This design was run with a modified .lib file in place of the original IHP SG13G2 PDK's. Gate delays, capacitances and power were changed (see the excerpt below), so these are not the results of the original IHP SG13G2. The PDK's .lef, .gds and wire RC files are unchanged.

$ cat config.mk
export PLATFORM = ihp-sg13g2
export DESIGN_NAME = pc_fetch_unit
export DESIGN_NICKNAME = d
export VERILOG_FILES = /design/src/rtl/pc_fetch_unit.sv
export SDC_FILE = /design/constraint.sdc
export NUM_CORES = 1
export LEC_CHECK = 0
export BUFFER_PORTS_ARGS = -buffer_cell sg13g2_buf_2
export CORE_MARGIN = 18
export CORE_UTILIZATION = 51
export DETAILED_ROUTE_END_ITERATION = 12
export LIB_FILES = /design/modified/sg13g2_stdcell_typ_1p20V_25C.lib
export PLACE_DENSITY = 0.95
export SLEW_MARGIN = 30
export SYNTH_ARGS = -nofsm -noshare
export SYNTH_HDL_FRONTEND = slang
export SYNTH_SLANG_ARGS = --single-unit
$ cat constraint.sdc
create_clock -name CLK -period 3.05 [get_ports CLK]
set_input_delay 0.4575 -clock CLK [delete_from_list [all_inputs] [get_ports CLK]]
set_output_delay 0.4575 -clock CLK [all_outputs]
set_load 0.01 [all_outputs]
$ cat src/rtl/pc_fetch_unit.sv
// Program counter and instruction-fetch stage: fetches one instruction per
// request/ready handshake and issues it to decode with a valid/stall handshake.
module pc_fetch_unit #(
  parameter int unsigned        ADDR_W   = 32,
  parameter logic [ADDR_W-1:0]  RESET_PC = '0
) (
  input  logic              CLK,
  input  logic              CLRN,
  input  logic              STALL,
  input  logic              BRANCH_TAKEN,
  input  logic [ADDR_W-1:0] BRANCH_TARGET,
  input  logic              JUMP,
  input  logic [ADDR_W-1:0] JUMP_TARGET,
  output logic              IM_REQ,
  output logic [ADDR_W-1:0] IM_ADDR,
  input  logic              IM_READY,
  input  logic [31:0]       IM_DATA,
  output logic [31:0]       INST,
  output logic              INST_VALID,
  output logic [ADDR_W-1:0] PC,
  output logic [ADDR_W-1:0] PC_PLUS4
);

  typedef enum logic [1:0] {
    IDLE  = 2'd0,
    FETCH = 2'd1,
    ISSUE = 2'd2
  } state_e;

  localparam logic [ADDR_W-1:0] FOUR       = ADDR_W'(4);
  localparam logic [ADDR_W-1:0] ALIGN_MASK = ~ADDR_W'(3);

  state_e            state_q, state_d;
  logic [ADDR_W-1:0] pc_q, pc_d;
  logic [31:0]       inst_q, inst_d;
  logic [ADDR_W-1:0] pc_plus4;
  logic [ADDR_W-1:0] next_pc;

  assign pc_plus4 = pc_q + FOUR;

  // Jump outranks branch; both targets are word-aligned before use.
  always_comb begin
    next_pc = pc_plus4;
    if (JUMP) begin
      next_pc = JUMP_TARGET & ALIGN_MASK;
    end else if (BRANCH_TAKEN) begin
      next_pc = BRANCH_TARGET & ALIGN_MASK;
    end
  end

  always_comb begin
    state_d = state_q;
    pc_d    = pc_q;
    inst_d  = inst_q;
    unique case (state_q)
      IDLE: begin
        state_d = FETCH;
      end
      FETCH: begin
        if (IM_READY) begin
          inst_d  = IM_DATA;
          state_d = ISSUE;
        end
      end
      ISSUE: begin
        if (!STALL) begin
          pc_d    = next_pc;
          state_d = FETCH;
        end
      end
      default: begin
        state_d = IDLE;
      end
    endcase
  end

  always_ff @(posedge CLK or negedge CLRN) begin
    if (!CLRN) begin
      state_q <= IDLE;
      pc_q    <= RESET_PC;
      inst_q  <= '0;
    end else begin
      state_q <= state_d;
      pc_q    <= pc_d;
      inst_q  <= inst_d;
    end
  end

  // Handshake outputs decode straight from state so reset drops them at once.
  assign IM_REQ     = (state_q == FETCH);
  assign INST_VALID = (state_q == ISSUE);
  assign IM_ADDR    = pc_q;
  assign PC         = pc_q;
  assign PC_PLUS4   = pc_plus4;
  assign INST       = inst_q;

endmodule

$ cat ihp-sg13g2_excerpts/config.mk
# From ihp-sg13g2/config.mk (excerpt)
# The design's config.mk overrides what is set with ?=.
export DONT_USE_CELLS += \
sg13g2_lgcp_1 \
sg13g2_sighold \
sg13g2_slgcp_1 \
sg13g2_dfrbp_2
export IO_PLACER_V ?= Metal2
export IO_PLACER_H ?= Metal3
export MIN_ROUTING_LAYER    ?= Metal2
export MAX_ROUTING_LAYER    ?= Metal5
$ cat ihp-sg13g2_excerpts/tech.lef
# From ihp-sg13g2/lef/sg13g2_tech.lef (excerpt)
LAYER Metal2
  TYPE ROUTING ;
  DIRECTION VERTICAL ;
  PITCH 0.48 ;
  WIDTH 0.20 ;
END Metal2
LAYER Metal3
  TYPE ROUTING ;
  DIRECTION HORIZONTAL ;
  PITCH 0.42 ;
  WIDTH 0.20 ;
END Metal3
LAYER Metal4
  TYPE ROUTING ;
  DIRECTION VERTICAL ;
  PITCH 0.48 ;
  WIDTH 0.20 ;
END Metal4
LAYER Metal5
  TYPE ROUTING ;
  DIRECTION HORIZONTAL ;
  PITCH 0.42 ;
  WIDTH 0.20 ;
END Metal5
# From ihp-sg13g2/lef/sg13g2_stdcell.lef (excerpt)
SITE CoreSite
  CLASS CORE ;
  SIZE 0.48 BY 3.78 ;
END CoreSite
$ cat ihp-sg13g2_excerpts/setRC.tcl
# From ihp-sg13g2/setRC.tcl (excerpt)
# Resistance in kohm and capacitance in pF, per um of wire. Final timing uses extracted values instead.
set_layer_rc -layer Metal2 -resistance 2.53519E-03 -capacitance 1.69121E-04
set_layer_rc -layer Metal3 -resistance 1.54329E-03 -capacitance 1.82832E-04
set_layer_rc -layer Metal4 -resistance 6.31424E-04 -capacitance 1.66454E-04
set_layer_rc -layer Metal5 -resistance 6.84051E-04 -capacitance 8.57431E-05
set_wire_rc -signal -resistance 2.07259E-03 -capacitance 1.73072E-04
set_wire_rc -clock -resistance 2.48603E-03 -capacitance 1.44812E-04
$ cat ihp-sg13g2_excerpts/modified/cells.lib
/* modified .lib (not the original values) */
/* Excerpt of the modified library that the flow read. It holds, for a selection of cell families,
   the type with the most total area after synthesis of run 1. Some cells of the worst setup path
   after synthesis of run 1 are included. Delay tables are given for some arcs of that path, cut to
   the rows and columns near its slews and loads. The other tables are samples, cut to their first
   index points. Other cells, attributes and tables are omitted. */
/* /design/modified/sg13g2_stdcell_typ_1p20V_25C.lib (modified) */
library (sg13g2_stdcell_typ_1p20V_25C) {
  delay_model : table_lookup;
  capacitive_load_unit (1,pf);
  leakage_power_unit : "1pW";
  time_unit : "1ns";
  voltage_unit : "1V";
  input_threshold_pct_fall : 50;
  input_threshold_pct_rise : 50;
  nom_voltage : 1.2;
  output_threshold_pct_fall : 50;
  output_threshold_pct_rise : 50;
  slew_lower_threshold_pct_fall : 20;
  slew_lower_threshold_pct_rise : 20;
  slew_upper_threshold_pct_fall : 80;
  slew_upper_threshold_pct_rise : 80;
  power_lut_template (POWER_7x7ds1) {
    variable_1 : input_transition_time;
    variable_2 : total_output_net_capacitance;
  }
  lu_table_template (TIMING_DELAY_7x7ds1) {
    variable_1 : input_net_transition;
    variable_2 : total_output_net_capacitance;
  }
  power_lut_template (passive_POWER_7x1ds1) {
    variable_1 : input_transition_time;
  }
  cell (sg13g2_a22oi_1) {
    area : 10.8486;
    cell_leakage_power : 90.2623;
    pin (Y) {
      direction : "output";
      function : "!((A1*A2)+(B1*B2))";
      max_capacitance : 0.3;
      timing () {
        related_pin : "A1";
        timing_sense : negative_unate;
        timing_type : combinational;
        cell_rise (TIMING_DELAY_7x7ds1) {
          index_1 ("0.0186, 0.0966, 0.174");
          index_2 ("0.001, 0.0234, 0.039");
          values ( \
            "0.0529938, 0.181839, 0.270226", \
            "0.0803874, 0.214479, 0.303232", \
            "0.0966775, 0.241647, 0.331194" \
          );
        }
      }
    }
    pin (A1) {
      direction : "input";
      capacitance : 0.00310361;
    }
    pin (A2) {
      direction : "input";
      capacitance : 0.00309569;
    }
    pin (B1) {
      direction : "input";
      capacitance : 0.00303787;
    }
    pin (B2) {
      direction : "input";
      capacitance : 0.00301539;
    }
  }
  cell (sg13g2_and3_1) {
    area : 12.7008;
    cell_leakage_power : 93.8637;
    pin (X) {
      direction : "output";
      function : "(A*B*C)";
      max_capacitance : 0.3;
      timing () {
        related_pin : "A";
        timing_sense : positive_unate;
        timing_type : combinational;
        cell_rise (TIMING_DELAY_7x7ds1) {
          index_1 ("0.0186, 0.0966");
          index_2 ("0.001, 0.0234");
          values ( \
            "0.0970924, 0.178749", \
            "0.131436, 0.213643" \
          );
        }
      }
    }
    pin (A) {
      direction : "input";
      capacitance : 0.00245965;
    }
    pin (B) {
      direction : "input";
      capacitance : 0.00243898;
    }
    pin (C) {
      direction : "input";
      capacitance : 0.00244681;
    }
  }
  cell (sg13g2_buf_1) {
    area : 7.2576;
    cell_leakage_power : 61.7775;
    pin (X) {
      direction : "output";
      function : "A";
      max_capacitance : 0.3;
      internal_power () {
        related_pin : "A";
        rise_power (POWER_7x7ds1) {
          index_1 ("0.0186, 0.0966");
          index_2 ("0.001, 0.0234, 0.039");
          values ( \
            "0.00377152, 0.00404212, 0.00403517", \
            "0.00359241, 0.00381421, 0.0038649" \
          );
        }
      }
    }
    pin (A) {
      direction : "input";
      capacitance : 0.00219549;
    }
  }
  cell (sg13g2_buf_4) {
    area : 14.5152;
    pin (X) {
      direction : "output";
      function : "A";
      max_capacitance : 1.2;
      timing () {
        related_pin : "A";
        timing_sense : positive_unate;
        timing_type : combinational;
        cell_rise (TIMING_DELAY_7x7ds1) {
          index_1 ("0.0186, 0.0966");
          index_2 ("0.001, 0.0936, 0.156");
          values ( \
            "0.0758231, 0.156725, 0.203829", \
            "0.120441, 0.202609, 0.249467" \
          );
        }
      }
    }
    pin (A) {
      direction : "input";
      capacitance : 0.00359109;
    }
  }
  cell (sg13g2_dfrbpq_1) {
    area : 48.9888;
    cell_leakage_power : 188.891;
    pin (Q) {
      direction : "output";
      function : "IQ";
      max_capacitance : 0.3;
      timing () {
        related_pin : "CLK";
        timing_sense : non_unate;
        timing_type : rising_edge;
        cell_rise (TIMING_DELAY_7x7ds1) {
          index_1 ("0.0186, 0.0966");
          index_2 ("0.001, 0.0234, 0.039");
          values ( \
            "0.178196, 0.252574, 0.301954", \
            "0.221027, 0.29606, 0.345573" \
          );
        }
      }
    }
    pin (CLK) {
      direction : "input";
      capacitance : 0.00240962;
      internal_power () {
        rise_power (passive_POWER_7x1ds1) {
          index_1 ("0.0186, 0.0966, 0.174");
          values ( \
            "0.00773276, 0.00746235, 0.00748083" \
          );
        }
      }
    }
    pin (D) {
      direction : "input";
      capacitance : 0.00123507;
    }
    pin (RESET_B) {
      direction : "input";
      capacitance : 0.00442539;
    }
    ff (IQ,IQN) {
      clear : "RESET_B'";
      clocked_on : "CLK";
      next_state : "D";
    }
  }
  cell (sg13g2_inv_1) {
    area : 5.4432;
    cell_leakage_power : 32.1316;
    pin (Y) {
      direction : "output";
      function : "!(A)";
      max_capacitance : 0.3;
      timing () {
        related_pin : "A";
        timing_sense : negative_unate;
        timing_type : combinational;
        cell_rise (TIMING_DELAY_7x7ds1) {
          index_1 ("0.0186, 0.0966, 0.174");
          index_2 ("0.001, 0.0234");
          values ( \
            "0.0296132, 0.122252", \
            "0.0573601, 0.183426", \
            "0.0712214, 0.231883" \
          );
        }
      }
    }
    pin (A) {
      direction : "input";
      capacitance : 0.00240866;
    }
  }
  cell (sg13g2_mux2_1) {
    area : 18.144;
    cell_leakage_power : 125.633;
    pin (X) {
      direction : "output";
      function : "(!S*A0)+(S*A1)";
      max_capacitance : 0.3;
      timing () {
        related_pin : "A0";
        timing_sense : positive_unate;
        timing_type : combinational;
        cell_rise (TIMING_DELAY_7x7ds1) {
          index_1 ("0.0186, 0.0966, 0.174");
          index_2 ("0.001, 0.0234");
          values ( \
            "0.10809, 0.204709", \
            "0.156678, 0.253753", \
            "0.189742, 0.288039" \
          );
        }
      }
      internal_power () {
        related_pin : "S";
        rise_power (POWER_7x7ds1) {
          index_1 ("0.0186, 0.0966, 0.174");
          index_2 ("0.001, 0.0234, 0.039");
          values ( \
            "0.0110737, 0.011538, 0.0115715", \
            "0.0109622, 0.011403, 0.0114743", \
            "0.0109242, 0.0112786, 0.0113537" \
          );
        }
      }
    }
    pin (A0) {
      direction : "input";
      capacitance : 0.00316983;
    }
    pin (A1) {
      direction : "input";
      capacitance : 0.00328846;
    }
    pin (S) {
      direction : "input";
      capacitance : 0.00575735;
    }
  }
  cell (sg13g2_nand2_1) {
    area : 7.2576;
    cell_leakage_power : 61.7467;
    pin (Y) {
      direction : "output";
      function : "!(A*B)";
      max_capacitance : 0.3;
    }
    pin (A) {
      direction : "input";
      capacitance : 0.0034054;
    }
    pin (B) {
      direction : "input";
      capacitance : 0.00351418;
    }
  }
  cell (sg13g2_nand4_1) {
    area : 10.8864;
    pin (Y) {
      direction : "output";
      function : "!(A*B*C*D)";
      max_capacitance : 0.3;
      timing () {
        related_pin : "C";
        timing_sense : negative_unate;
        timing_type : combinational;
        cell_fall (TIMING_DELAY_7x7ds1) {
          index_1 ("0.0186, 0.0966, 0.174, 0.3294");
          index_2 ("0.001, 0.0234");
          values ( \
            "0.122744, 0.398527", \
            "0.162502, 0.445008", \
            "0.190283, 0.485413", \
            "0.231317, 0.557986" \
          );
        }
      }
    }
    pin (A) {
      direction : "input";
      capacitance : 0.00338782;
    }
    pin (B) {
      direction : "input";
      capacitance : 0.0035522;
    }
    pin (C) {
      direction : "input";
      capacitance : 0.0035743;
    }
    pin (D) {
      direction : "input";
      capacitance : 0.00353922;
    }
  }
  cell (sg13g2_nor2_1) {
    area : 7.2576;
    cell_leakage_power : 51.4126;
    pin (Y) {
      direction : "output";
      function : "!(A+B)";
      max_capacitance : 0.3;
      timing () {
        related_pin : "B";
        timing_sense : negative_unate;
        timing_type : combinational;
        cell_rise (TIMING_DELAY_7x7ds1) {
          index_1 ("0.3294, 0.6408");
          index_2 ("0.001, 0.0234, 0.039");
          values ( \
            "0.0849105, 0.28602, 0.38393", \
            "0.106931, 0.371179, 0.492194" \
          );
        }
      }
    }
    pin (A) {
      direction : "input";
      capacitance : 0.00307109;
    }
    pin (B) {
      direction : "input";
      capacitance : 0.00294825;
    }
  }
  cell (sg13g2_o21ai_1) {
    area : 9.072;
    cell_leakage_power : 62.0536;
    pin (Y) {
      direction : "output";
      function : "!((A1+A2)*B1)";
      max_capacitance : 0.3;
      timing () {
        related_pin : "A1";
        timing_sense : negative_unate;
        timing_type : combinational;
        cell_rise (TIMING_DELAY_7x7ds1) {
          index_1 ("0.0186, 0.0966, 0.174");
          index_2 ("0.001, 0.0234");
          values ( \
            "0.0815466, 0.272825", \
            "0.116325, 0.312359", \
            "0.138938, 0.346193" \
          );
        }
      }
    }
    pin (A1) {
      direction : "input";
      capacitance : 0.00377614;
    }
    pin (A2) {
      direction : "input";
      capacitance : 0.00374147;
    }
    pin (B1) {
      direction : "input";
      capacitance : 0.00359479;
    }
  }
  cell (sg13g2_or4_1) {
    area : 14.5152;
    cell_leakage_power : 81.9119;
    pin (X) {
      direction : "output";
      function : "(A+B+C+D)";
      max_capacitance : 0.3;
      timing () {
        related_pin : "A";
        timing_sense : positive_unate;
        timing_type : combinational;
        cell_rise (TIMING_DELAY_7x7ds1) {
          index_1 ("0.0186, 0.0966");
          index_2 ("0.001, 0.0234, 0.039");
          values ( \
            "0.0763315, 0.155026, 0.204955", \
            "0.125012, 0.203533, 0.253479" \
          );
        }
      }
    }
    pin (A) {
      direction : "input";
      capacitance : 0.00258785;
    }
    pin (B) {
      direction : "input";
      capacitance : 0.00249715;
    }
    pin (C) {
      direction : "input";
      capacitance : 0.00246439;
    }
    pin (D) {
      direction : "input";
      capacitance : 0.00238229;
    }
  }
  cell (sg13g2_tielo) {
    area : 7.2576;
    cell_leakage_power : 36.4442;
    pin (L_LO) {
      direction : "output";
      function : "0";
    }
  }
  cell (sg13g2_xnor2_1) {
    area : 14.5152;
    cell_leakage_power : 91.5405;
    pin (Y) {
      direction : "output";
      function : "!(A^B)";
      max_capacitance : 0.3;
      timing () {
        related_pin : "B";
        timing_sense : non_unate;
        timing_type : combinational;
        cell_rise (TIMING_DELAY_7x7ds1) {
          index_1 ("0.0966, 0.174");
          index_2 ("0.001, 0.0234");
          values ( \
            "0.102597, 0.294063", \
            "0.126734, 0.340676" \
          );
        }
      }
    }
    pin (A) {
      direction : "input";
      capacitance : 0.004385;
    }
    pin (B) {
      direction : "input";
      capacitance : 0.00396888;
    }
  }
}
# results with the modified .lib
; ---- Word level (Yosys, flattened, before mapping)
; Index checks and enable logic that the tools add are counted.
; Widths: inputs -> output; s select.
[totals]
elab_cells = 18
output_inout_bits = 130
reg_bits = 66
[classes]
addsub = 1
mux = 5
n_reduce_logical = 4
bitwise_logic = 1
n_eq_ne = 4
[ops]
columns = operator, n
row1 = $mux 32, 2
row2 = $add 32x3->32 const B, 1
row3 = $pmux 2 s3, 1
row4 = $reduce_and 2->1, 3
row5 = $mux 2, 2
row6 = $eq 2x1->1 const B, 1
row7 = $eq 2x2->1 const B, 1
row8 = $logic_not 2->1, 1
row9 = $ne 2x1->1 const B, 1
row10 = $ne 2x2->1 const B, 1
row11 = $not 1->1, 1

; ---- Depth between registers and ports, before layout
; Gate-level depths: netlist of run 1.
[logic_depth]
depth_word = 3
depth_mapped = 8
mapped_depth_nobuf = 6

; ---- Worst setup path after synthesis of run 1
; Ideal clock, no wire load.
[synth_timing]
path_type = register -> output
start = register pc_q[2], in the netlist IM_ADDR[2]
end = output PC_PLUS4[31]
required_ns = 2.592
slack_ns = 0.901
arrival_ns = 1.691
path_stages_with_launch = 8
n_path_buf = 2
path_cell_list = dfrbpq_1 buf_4 nand4_1 buf_2 nor4_2 nand4_1 nor2_1 xnor2_1
[synth_between]
elab_chain_len = 1
[synth_rtl]
columns = item, line
row1 = "start, declared", 34  ; logic [ADDR_W-1:0] pc_q, pc_d;
row2 = "start signal, assigned", 84  ; pc_q <= pc_d;
row3 = $add 32x3->32, 39  ; assign pc_plus4 = pc_q + FOUR;
row4 = "end, declared", 21  ; output logic [ADDR_W-1:0] PC_PLUS4
; Every way passes these cells.

; ---- Worst setup path after layout of run 1
[layout_timing]
start = register pc_q[3], in the netlist IM_ADDR[3]
end = output PC_PLUS4[16]
; Same word-level chain as after synthesis.

; ---- Cells and area after synthesis of run 1, for the excerpt's cell types
[synth_cell_usage]
columns = lib_cell, n, total_area_um2
row1 = dfrbpq_1, 64, 3135.3
row2 = mux2_1, 35, 635.0
row3 = buf_1, 70, 508.0
row4 = xnor2_1, 25, 362.9
row5 = a22oi_1, 24, 260.4
row6 = o21ai_1, 25, 226.8
row7 = nand2_1, 27, 196.0
row8 = nand4_1, 13, 141.5
row9 = inv_1, 16, 87.1
row10 = nor2_1, 12, 87.1
row11 = or4_1, 5, 72.6
row12 = and3_1, 4, 50.8
row13 = buf_4, 1, 14.5
row14 = tielo, 1, 7.3
row15 = types not in the excerpt (16), 111, 1173.9
row16 = total, 433, 6959.1

; ---- Cell delays on the worst setup path before layout of run 1
; Ideal clock, no wire load.
[synth_launch]
path_type = register -> output
launch_clock_arrival_ns = 0.0000
[synth_arcs]
columns = lib_cell, arc, edge_in_out, input_slew_ns, output_load_pF, cell_delay_ns, out_arrival_ns
row1 = dfrbpq_1, CLK -> Q, rise -> rise, 0.0000, 0.0160, 0.2176, 0.2176
row2 = buf_4, A -> X, rise -> rise, 0.0850, 0.0272, 0.1370, 0.3546
row3 = nand4_1, C -> Y, rise -> fall, 0.0494, 0.0025, 0.1571, 0.5116
row4 = buf_2, A -> X, fall -> fall, 0.1274, 0.0301, 0.1575, 0.6691
row5 = nor4_2, A -> Y, fall -> rise, 0.0644, 0.0242, 0.2579, 0.9270
row6 = nand4_1, C -> Y, rise -> fall, 0.2652, 0.0188, 0.4638, 1.3908
row7 = nor2_1, B -> Y, fall -> rise, 0.3899, 0.0040, 0.1176, 1.5084
row8 = xnor2_1, B -> Y, rise -> rise, 0.1042, 0.0100, 0.1828, 1.6912
[synth_path_end]
arrival_ns = 1.6912
required_ns = 2.5925
slack_ns = 0.9013

# results with the modified .lib
==> metrics, run 1 <==
outcome complete, but fails checks; violations in the final reports max-fanout violations; residual overflow from global routing 0; Routed Antenna Nets 0; total number of placement rows 30; Routed Wire Length about 21,000 microns; GRT Util Overall 11.7%; horizontal extent of the die about 150 microns; Seq. cell area ~3100 sq um; count of buffers inserted at the top-level ports 221; Net count, final 761; final critical path time including I/O delays and setup between 2000 and 3000 ps; number of buffers inserted for hold repair after clock tree synthesis 0; number of tapcells 0; area growth from synthesis to final layout 32.8%; yosys warns 1; Synth Cell Area around 7000 sq um; leading cell types by total area after synthesis sg13g2_dfrbpq_1, sg13g2_mux2_1, sg13g2_buf_1, sg13g2_xnor2_1, sg13g2_a22oi_1; category of the critical setup timing path reg -> out; IR Drop Worst-Case VDD about 0.0066 V; wire length of the first global-routing pass 30,700 microns; Slew Viols, Final 0; Worst Hold Slack 279 ps; max-fanout violation count 1; endpoints failing setup 0; max frequency ~360 MHz; biggest fanout along the worst timing path 8; largest net degree at the start of global routing 17; Synth Flop Type sg13g2_dfrbpq_1; initial antenna violation count 0; cell area after placement ~8800 sq um; Skew-Pair Late Insertion Delay ~350 ps; Max Buffers Root-to-Sink 2; Final period util between 90% and 100%; buffer type at the clock tree root sg13g2_buf_4; area share of the leading cell type in the synthesized netlist roughly 45%; Total Power Consumption 0.00332 W; routed length per placed instance between 30 and 40 microns; power per cell area between 300 and 400 nW/um^2; register clock-pin slew on the reported worst setup and hold paths around 30 ps; CTS HTree Levels 4; design area between 9000 and 10,000 sq um; number of standard cells after synthesis 433; Worst Setup Slack, final 289 ps; Post-Place Setup Slack ~580 ps; Max Cap Viol 0; required time at the worst-slack endpoint ~2600 ps; remaining max-slew budget at the tightest pin between 70% and 80%; unrepaired setup endpoints after global routing no; multi-input gate area in the final layout roughly 3200 sq um; Vias/cell ~6; most used cells in the layout excluding fill and tap cells sg13g2_buf_2, sg13g2_dfrbpq_1, sg13g2_buf_1; DRC Markers 0; HP Class in -> reg; Unique masters post-synth 30; clock net sink count 64; most common library cell in the layout ignoring fill and taps sg13g2_buf_2; HPWL Detailed approximately 17,000 microns; transition time at the pin with the least slew margin approximately 540 ps; Detailed Routing Iterations Pass 1 4; post-synthesis average cell area around 16 sq um; Core Area between 10,000 and 15,000 sq um; initial core utilization around 53%; Leak between 150 and 200 nW; hold violation total from the final report 0; Via Count around 4,000; weighted congestion reported at the end of routability-driven placement between 0.6 and 0.7; die height between 150 and 200 microns; die outline area ~23,000 sq um; filler cell count in the final layout 589; Sum Neg Setup Slack 0 ps; number of top-level design ports ~230; TritonCTS buffer count 17; number of synthesized register bits between 60 and 70; diode count 0; leading area contributor after synthesis sg13g2_dfrbpq_1; sequential element share of the synthesized area 45.1%; TritonCTS clock tree done; Clock Skews between 4 and 5 ps; starting DRC count in detailed routing 300; crit start category flop; share of post-route cells with drive strength above 1 36.5%; via count of the first global-routing pass between 4,000 and 5,000; Arrival @ worst endpoint approximately 2300 ps; kind of end point of the critical path primary output
-- registers in the layout, indices dropped and copies added, names as in the netlist --
name	cells
state_q	2
IM_ADDR	30
INST	32
-- what timing repair did --
action	in CTS	in global routing
setup endpoints to repair	0	3
resized for setup	0	0
setup buffers	0	2
-- through the flow --
step	utilization, %	instances
floorplan	-	438
global placement	67.1	638
finish	70.2	657
global route	70.2	657
CTS	70.1	655
detailed placement	67.1	638
-- worst max-delay path, cell delays in order, from the launching register on --
cell	delay, ps
sg13g2_dfrbpq_1	310
sg13g2_nand4_1	370
sg13g2_buf_1	240
sg13g2_nor4_1	490
sg13g2_nand2_1	240
sg13g2_xnor2_1	190
sg13g2_buf_2	120
-- routing by layer --
metal   track usage, %  wire (microns)
Metal2            29.8           10500
Metal3            18.4            9440
Metal5               0               0
Metal4          0.0977             734
-- cells by family after synthesis --
group	synth area share, %
AOI/OAI and AO/OA	13.6
xor gates and xnor gates	6.05
buffers and inverters	9.02
DFF	45.1
muxes	9.13
other	0.104
and+or+nand+nor	17.0
-- synth_stat cells, types with 3 or more instances --
cell type / count
sg13g2_buf_1: 70
sg13g2_dfrbpq_1: 64
sg13g2_mux2_1: 35
sg13g2_nand2_1: 27
sg13g2_o21ai_1: 25
sg13g2_xnor2_1: 25
sg13g2_a22oi_1: 24
sg13g2_a21oi_1: 23
sg13g2_nand3_1: 21
sg13g2_inv_1: 16
sg13g2_nand4_1: 13
sg13g2_a21o_1: 12
sg13g2_nor2_1: 12
sg13g2_nand2b_1: 9
sg13g2_a221oi_1: 7
sg13g2_nor3_1: 7
sg13g2_nor4_1: 7
sg13g2_nor2b_1: 5
sg13g2_or4_1: 5
sg13g2_and3_1: 4
sg13g2_nand3b_1: 4
sg13g2_xor2_1: 4
sg13g2_and4_1: 3
sg13g2_or2_1: 3
-- worst paths after layout --
check | start | endpoint | slack, ps | cells after the start
max | IM_ADDR[3] | PC_PLUS4[16] | 290 | 6
min | STALL | state_q[0] | 280 | 2
max reg2reg | IM_ADDR[3] | IM_ADDR[15] | 1030 | 6
min reg2reg | state_q[0] | state_q[0] | 330 | 1
max in group asynchronous | CLRN | INST[28] | 1900 | 4
min in group asynchronous | CLRN | IM_ADDR[14] | 340 | 1
-- where the power goes --
group,switching [W],internal (W),total (W)
Combinational,0.000762,0.000647,0.00141
Sequential,0.000264,0.00117,0.00143
Clock,0.000217,0.000261,0.000478
Total,0.00124,0.00208,0.00332
-- final cells by class --
| cell class | count | area share, % |
|---|---|---|
| tie cells | 6 | 0.471 |
| flip-flops and latches | 64 | 33.9 |
| inverters | 16 | 0.942 |
| multi-input cells | 279 | 34.5 |
| clock buffers | 17 | 4.24 |
| repair buffers | 275 | 25.9 |
No activity file was read; power rests on OpenSTA's default activity.
==> run 2, diff against run 1 <==
Settings changed: BUFFER_PORTS_ARGS -buffer_cell sg13g2_buf_2 to -buffer_cell sg13g2_buf_4.
# results with the modified .lib
==> metrics, run 2 (synthesized netlist as in run 1, its figures left out) <==
power per cell area 347 nW/um^2 (-3.4%); most numerous cell on the critical path sg13g2_nand4_1; Clock Skews 6.56 ps (+2.19 ps); residual overflow from global routing 0 (unchanged); unrepaired setup endpoints after global routing no; Sum Neg Setup Slack 0 ps (unchanged); biggest fanout along the worst timing path 8 (unchanged); HP Class in -> reg; TritonCTS clock tree done; hold violation total from the final report 0 (unchanged); multi-input gate area in the final layout 3190 sq um (unchanged); starting DRC count in detailed routing 381 (+27%); Cell Chain, Critical Path nand4_1 -> nor4_2 -> buf_1 -> nand4_1 -> xnor2_1 -> buf_4; DRC Markers 0 (unchanged); Routed Wire Length 22,600 microns (+9.7%); post-layout util 79.3% (+9.1 points); number of buffers inserted for hold repair after clock tree synthesis 0 (unchanged); largest incremental delay on the critical path 400 ps (-90 ps); Seq. cell area 3140 sq um (unchanged); IR Drop Worst-Case VDD 0.00642 V (-2.8%); GRT Util Overall 13.0% (+1.3 points); die height 153 microns (unchanged); most used cells in the layout excluding fill and tap cells sg13g2_buf_4, sg13g2_dfrbpq_1, sg13g2_buf_1; Core Area 13,200 sq um (unchanged); required time at the worst-slack endpoint 2590 ps (about the same); endpoints failing setup 0 (unchanged); Skew-Pair Late Insertion Delay 350 ps (about the same); Detailed Routing Iterations Pass 1 5 (+1); initial core utilization 52.8% (unchanged); Net count, final 760 (-0.13%); final critical path time including I/O delays and setup 2880 ps (+119 ps); remaining max-slew budget at the tightest pin 81.1% (+2.8 points); Leak 158 nW (-16%); filler cell count in the final layout 508 (-14%); number of top-level design ports 232 (unchanged); total length of routed Metal4 wires 1170 microns (+59%); buffer type at the clock tree root sg13g2_buf_4; violations in the final reports max-fanout violations; weighted congestion reported at the end of routability-driven placement 0.605 (-4.1%); WL Metal2 11,400 microns (+8.9%); Routed Antenna Nets 0 (unchanged); share of post-route cells with drive strength above 1 36.4% (-0.097 points); flip-flop count of the largest register after layout 32 (unchanged); HPWL Detailed 17,800 microns (+4.8%); Max Buffers Root-to-Sink 2 (unchanged); Final period util 94.4% (+3.9 points); outcome complete, but fails checks; largest net degree at the start of global routing 17 (unchanged); Metal3 wirelength from detailed routing 10,100 microns (+6.7%); via count of the first global-routing pass 4,157 (+2.3%); clock net sink count 64 (unchanged); Slew Viols, Final 0 (unchanged); transition time at the pin with the least slew margin 474 ps (-70.6 ps); initial antenna violation count 0 (unchanged); area growth from synthesis to final layout 50.0%; number of tapcells 0 (unchanged); CTS HTree Levels 4 (unchanged); wire length of the first global-routing pass 33,300 microns (+8.7%); library cell contributing the largest single delay on the critical path sg13g2_nand4_1; Vias/cell 6.33 (+2.5%); register clock-pin slew on the reported worst setup and hold paths 30 ps (about the same); Via Count 4,152 (+2.3%); most common library cell in the layout ignoring fill and taps sg13g2_buf_4; diode count 0 (unchanged); horizontal extent of the die 153 microns (unchanged); count of buffers inserted at the top-level ports 221 (unchanged); TritonCTS buffer count 17 (unchanged); kind of end point of the critical path primary output; Arrival @ worst endpoint 2420 ps (+120 ps); die outline area 23,400 sq um (unchanged); category of the critical setup timing path reg -> out; max frequency 347 MHz (-4.1%); crit start category flop; routed length per placed instance 34.5 microns (+9.8%); total number of placement rows 30 (unchanged); max-fanout violation count 1 (unchanged); Max Cap Viol 0 (unchanged)
[run 2: changes by cell type in the layout (fill, tap and decap cells not counted), sizes merged]
cell,previous run,this run
buf,292,291
[run 2: repair_timing]
item,4_1_cts,5_1_grt
setup endpoints to repair,0,1
resized for setup,0,0
setup buffers,0,1
hold endpoints to repair,0,0
[run 2: worst max-delay path: cells and delay by family (launching register included)]
kind	cells	cell delay, ps
XOR/XNOR	1	230
buffers and inverters	2	450
flip-flops	1	320
AND/OR/NAND/NOR	3	1060
[run 2: layer usage]
layer | vias up | GRT usage (%) | share of wire [%]
Metal1 | 1991 | - | -
Metal2 | 1965 | 33.5 | 50
Metal3 | 196 | 19.7 | 45
Metal4 | 0 | 0.606 | 5.2
Metal5 | - | 0 | 0
[run 2: final timing paths]
check,cells past startpoint,startpoint,endpoint,slack [ps]
worst max-delay path,6,IM_ADDR[3],PC_PLUS4[28],170
max in group asynchronous,4,CLRN,INST[1],1830
worst min-delay path,2,STALL,state_q[0],290
min in group asynchronous,1,CLRN,IM_ADDR[11],340
worst min register to register,1,state_q[0],state_q[0],330
worst max register to register,7,IM_ADDR[3],IM_ADDR[28],750
[run 2: report_power, final]
part	switching (W)	internal (W)	total (W)
Clock	0.000225	0.000261	0.000486
Combinational	0.000799	0.000872	0.00167
Sequential	0.000297	0.00117	0.00147
[run 2: area by class of cell]
type	count	share of cell area, %
Inverter	16	0.834
Clock buffer	17	3.75
Timing Repair Buffer	274	34.4
Multi-Input combinational cell	279	30.6
Tie cell	6	0.417
Sequential cell	64	30.0
[run 2: metrics by stage]
step / std cells / worst slack, ps / instance area, sq um / hold WS (ps) / total power, W
6_report: 656 / 170 / 10400 / 294 / 0.00362
5_1_grt: 656 / 31.7 / 10400 / 282 / 0.00383
4_1_cts: 655 / 49.5 / 10400 / 282 / 0.00364
3_5_place_dp: 638 / 586 / 10000 / 321 / 0.00310
3_3_place_gp: 638 / 570 / 10000 / 297 / 0.00302
2_1_floorplan: 438 / 901 / 7000 / 281 / 0.00219
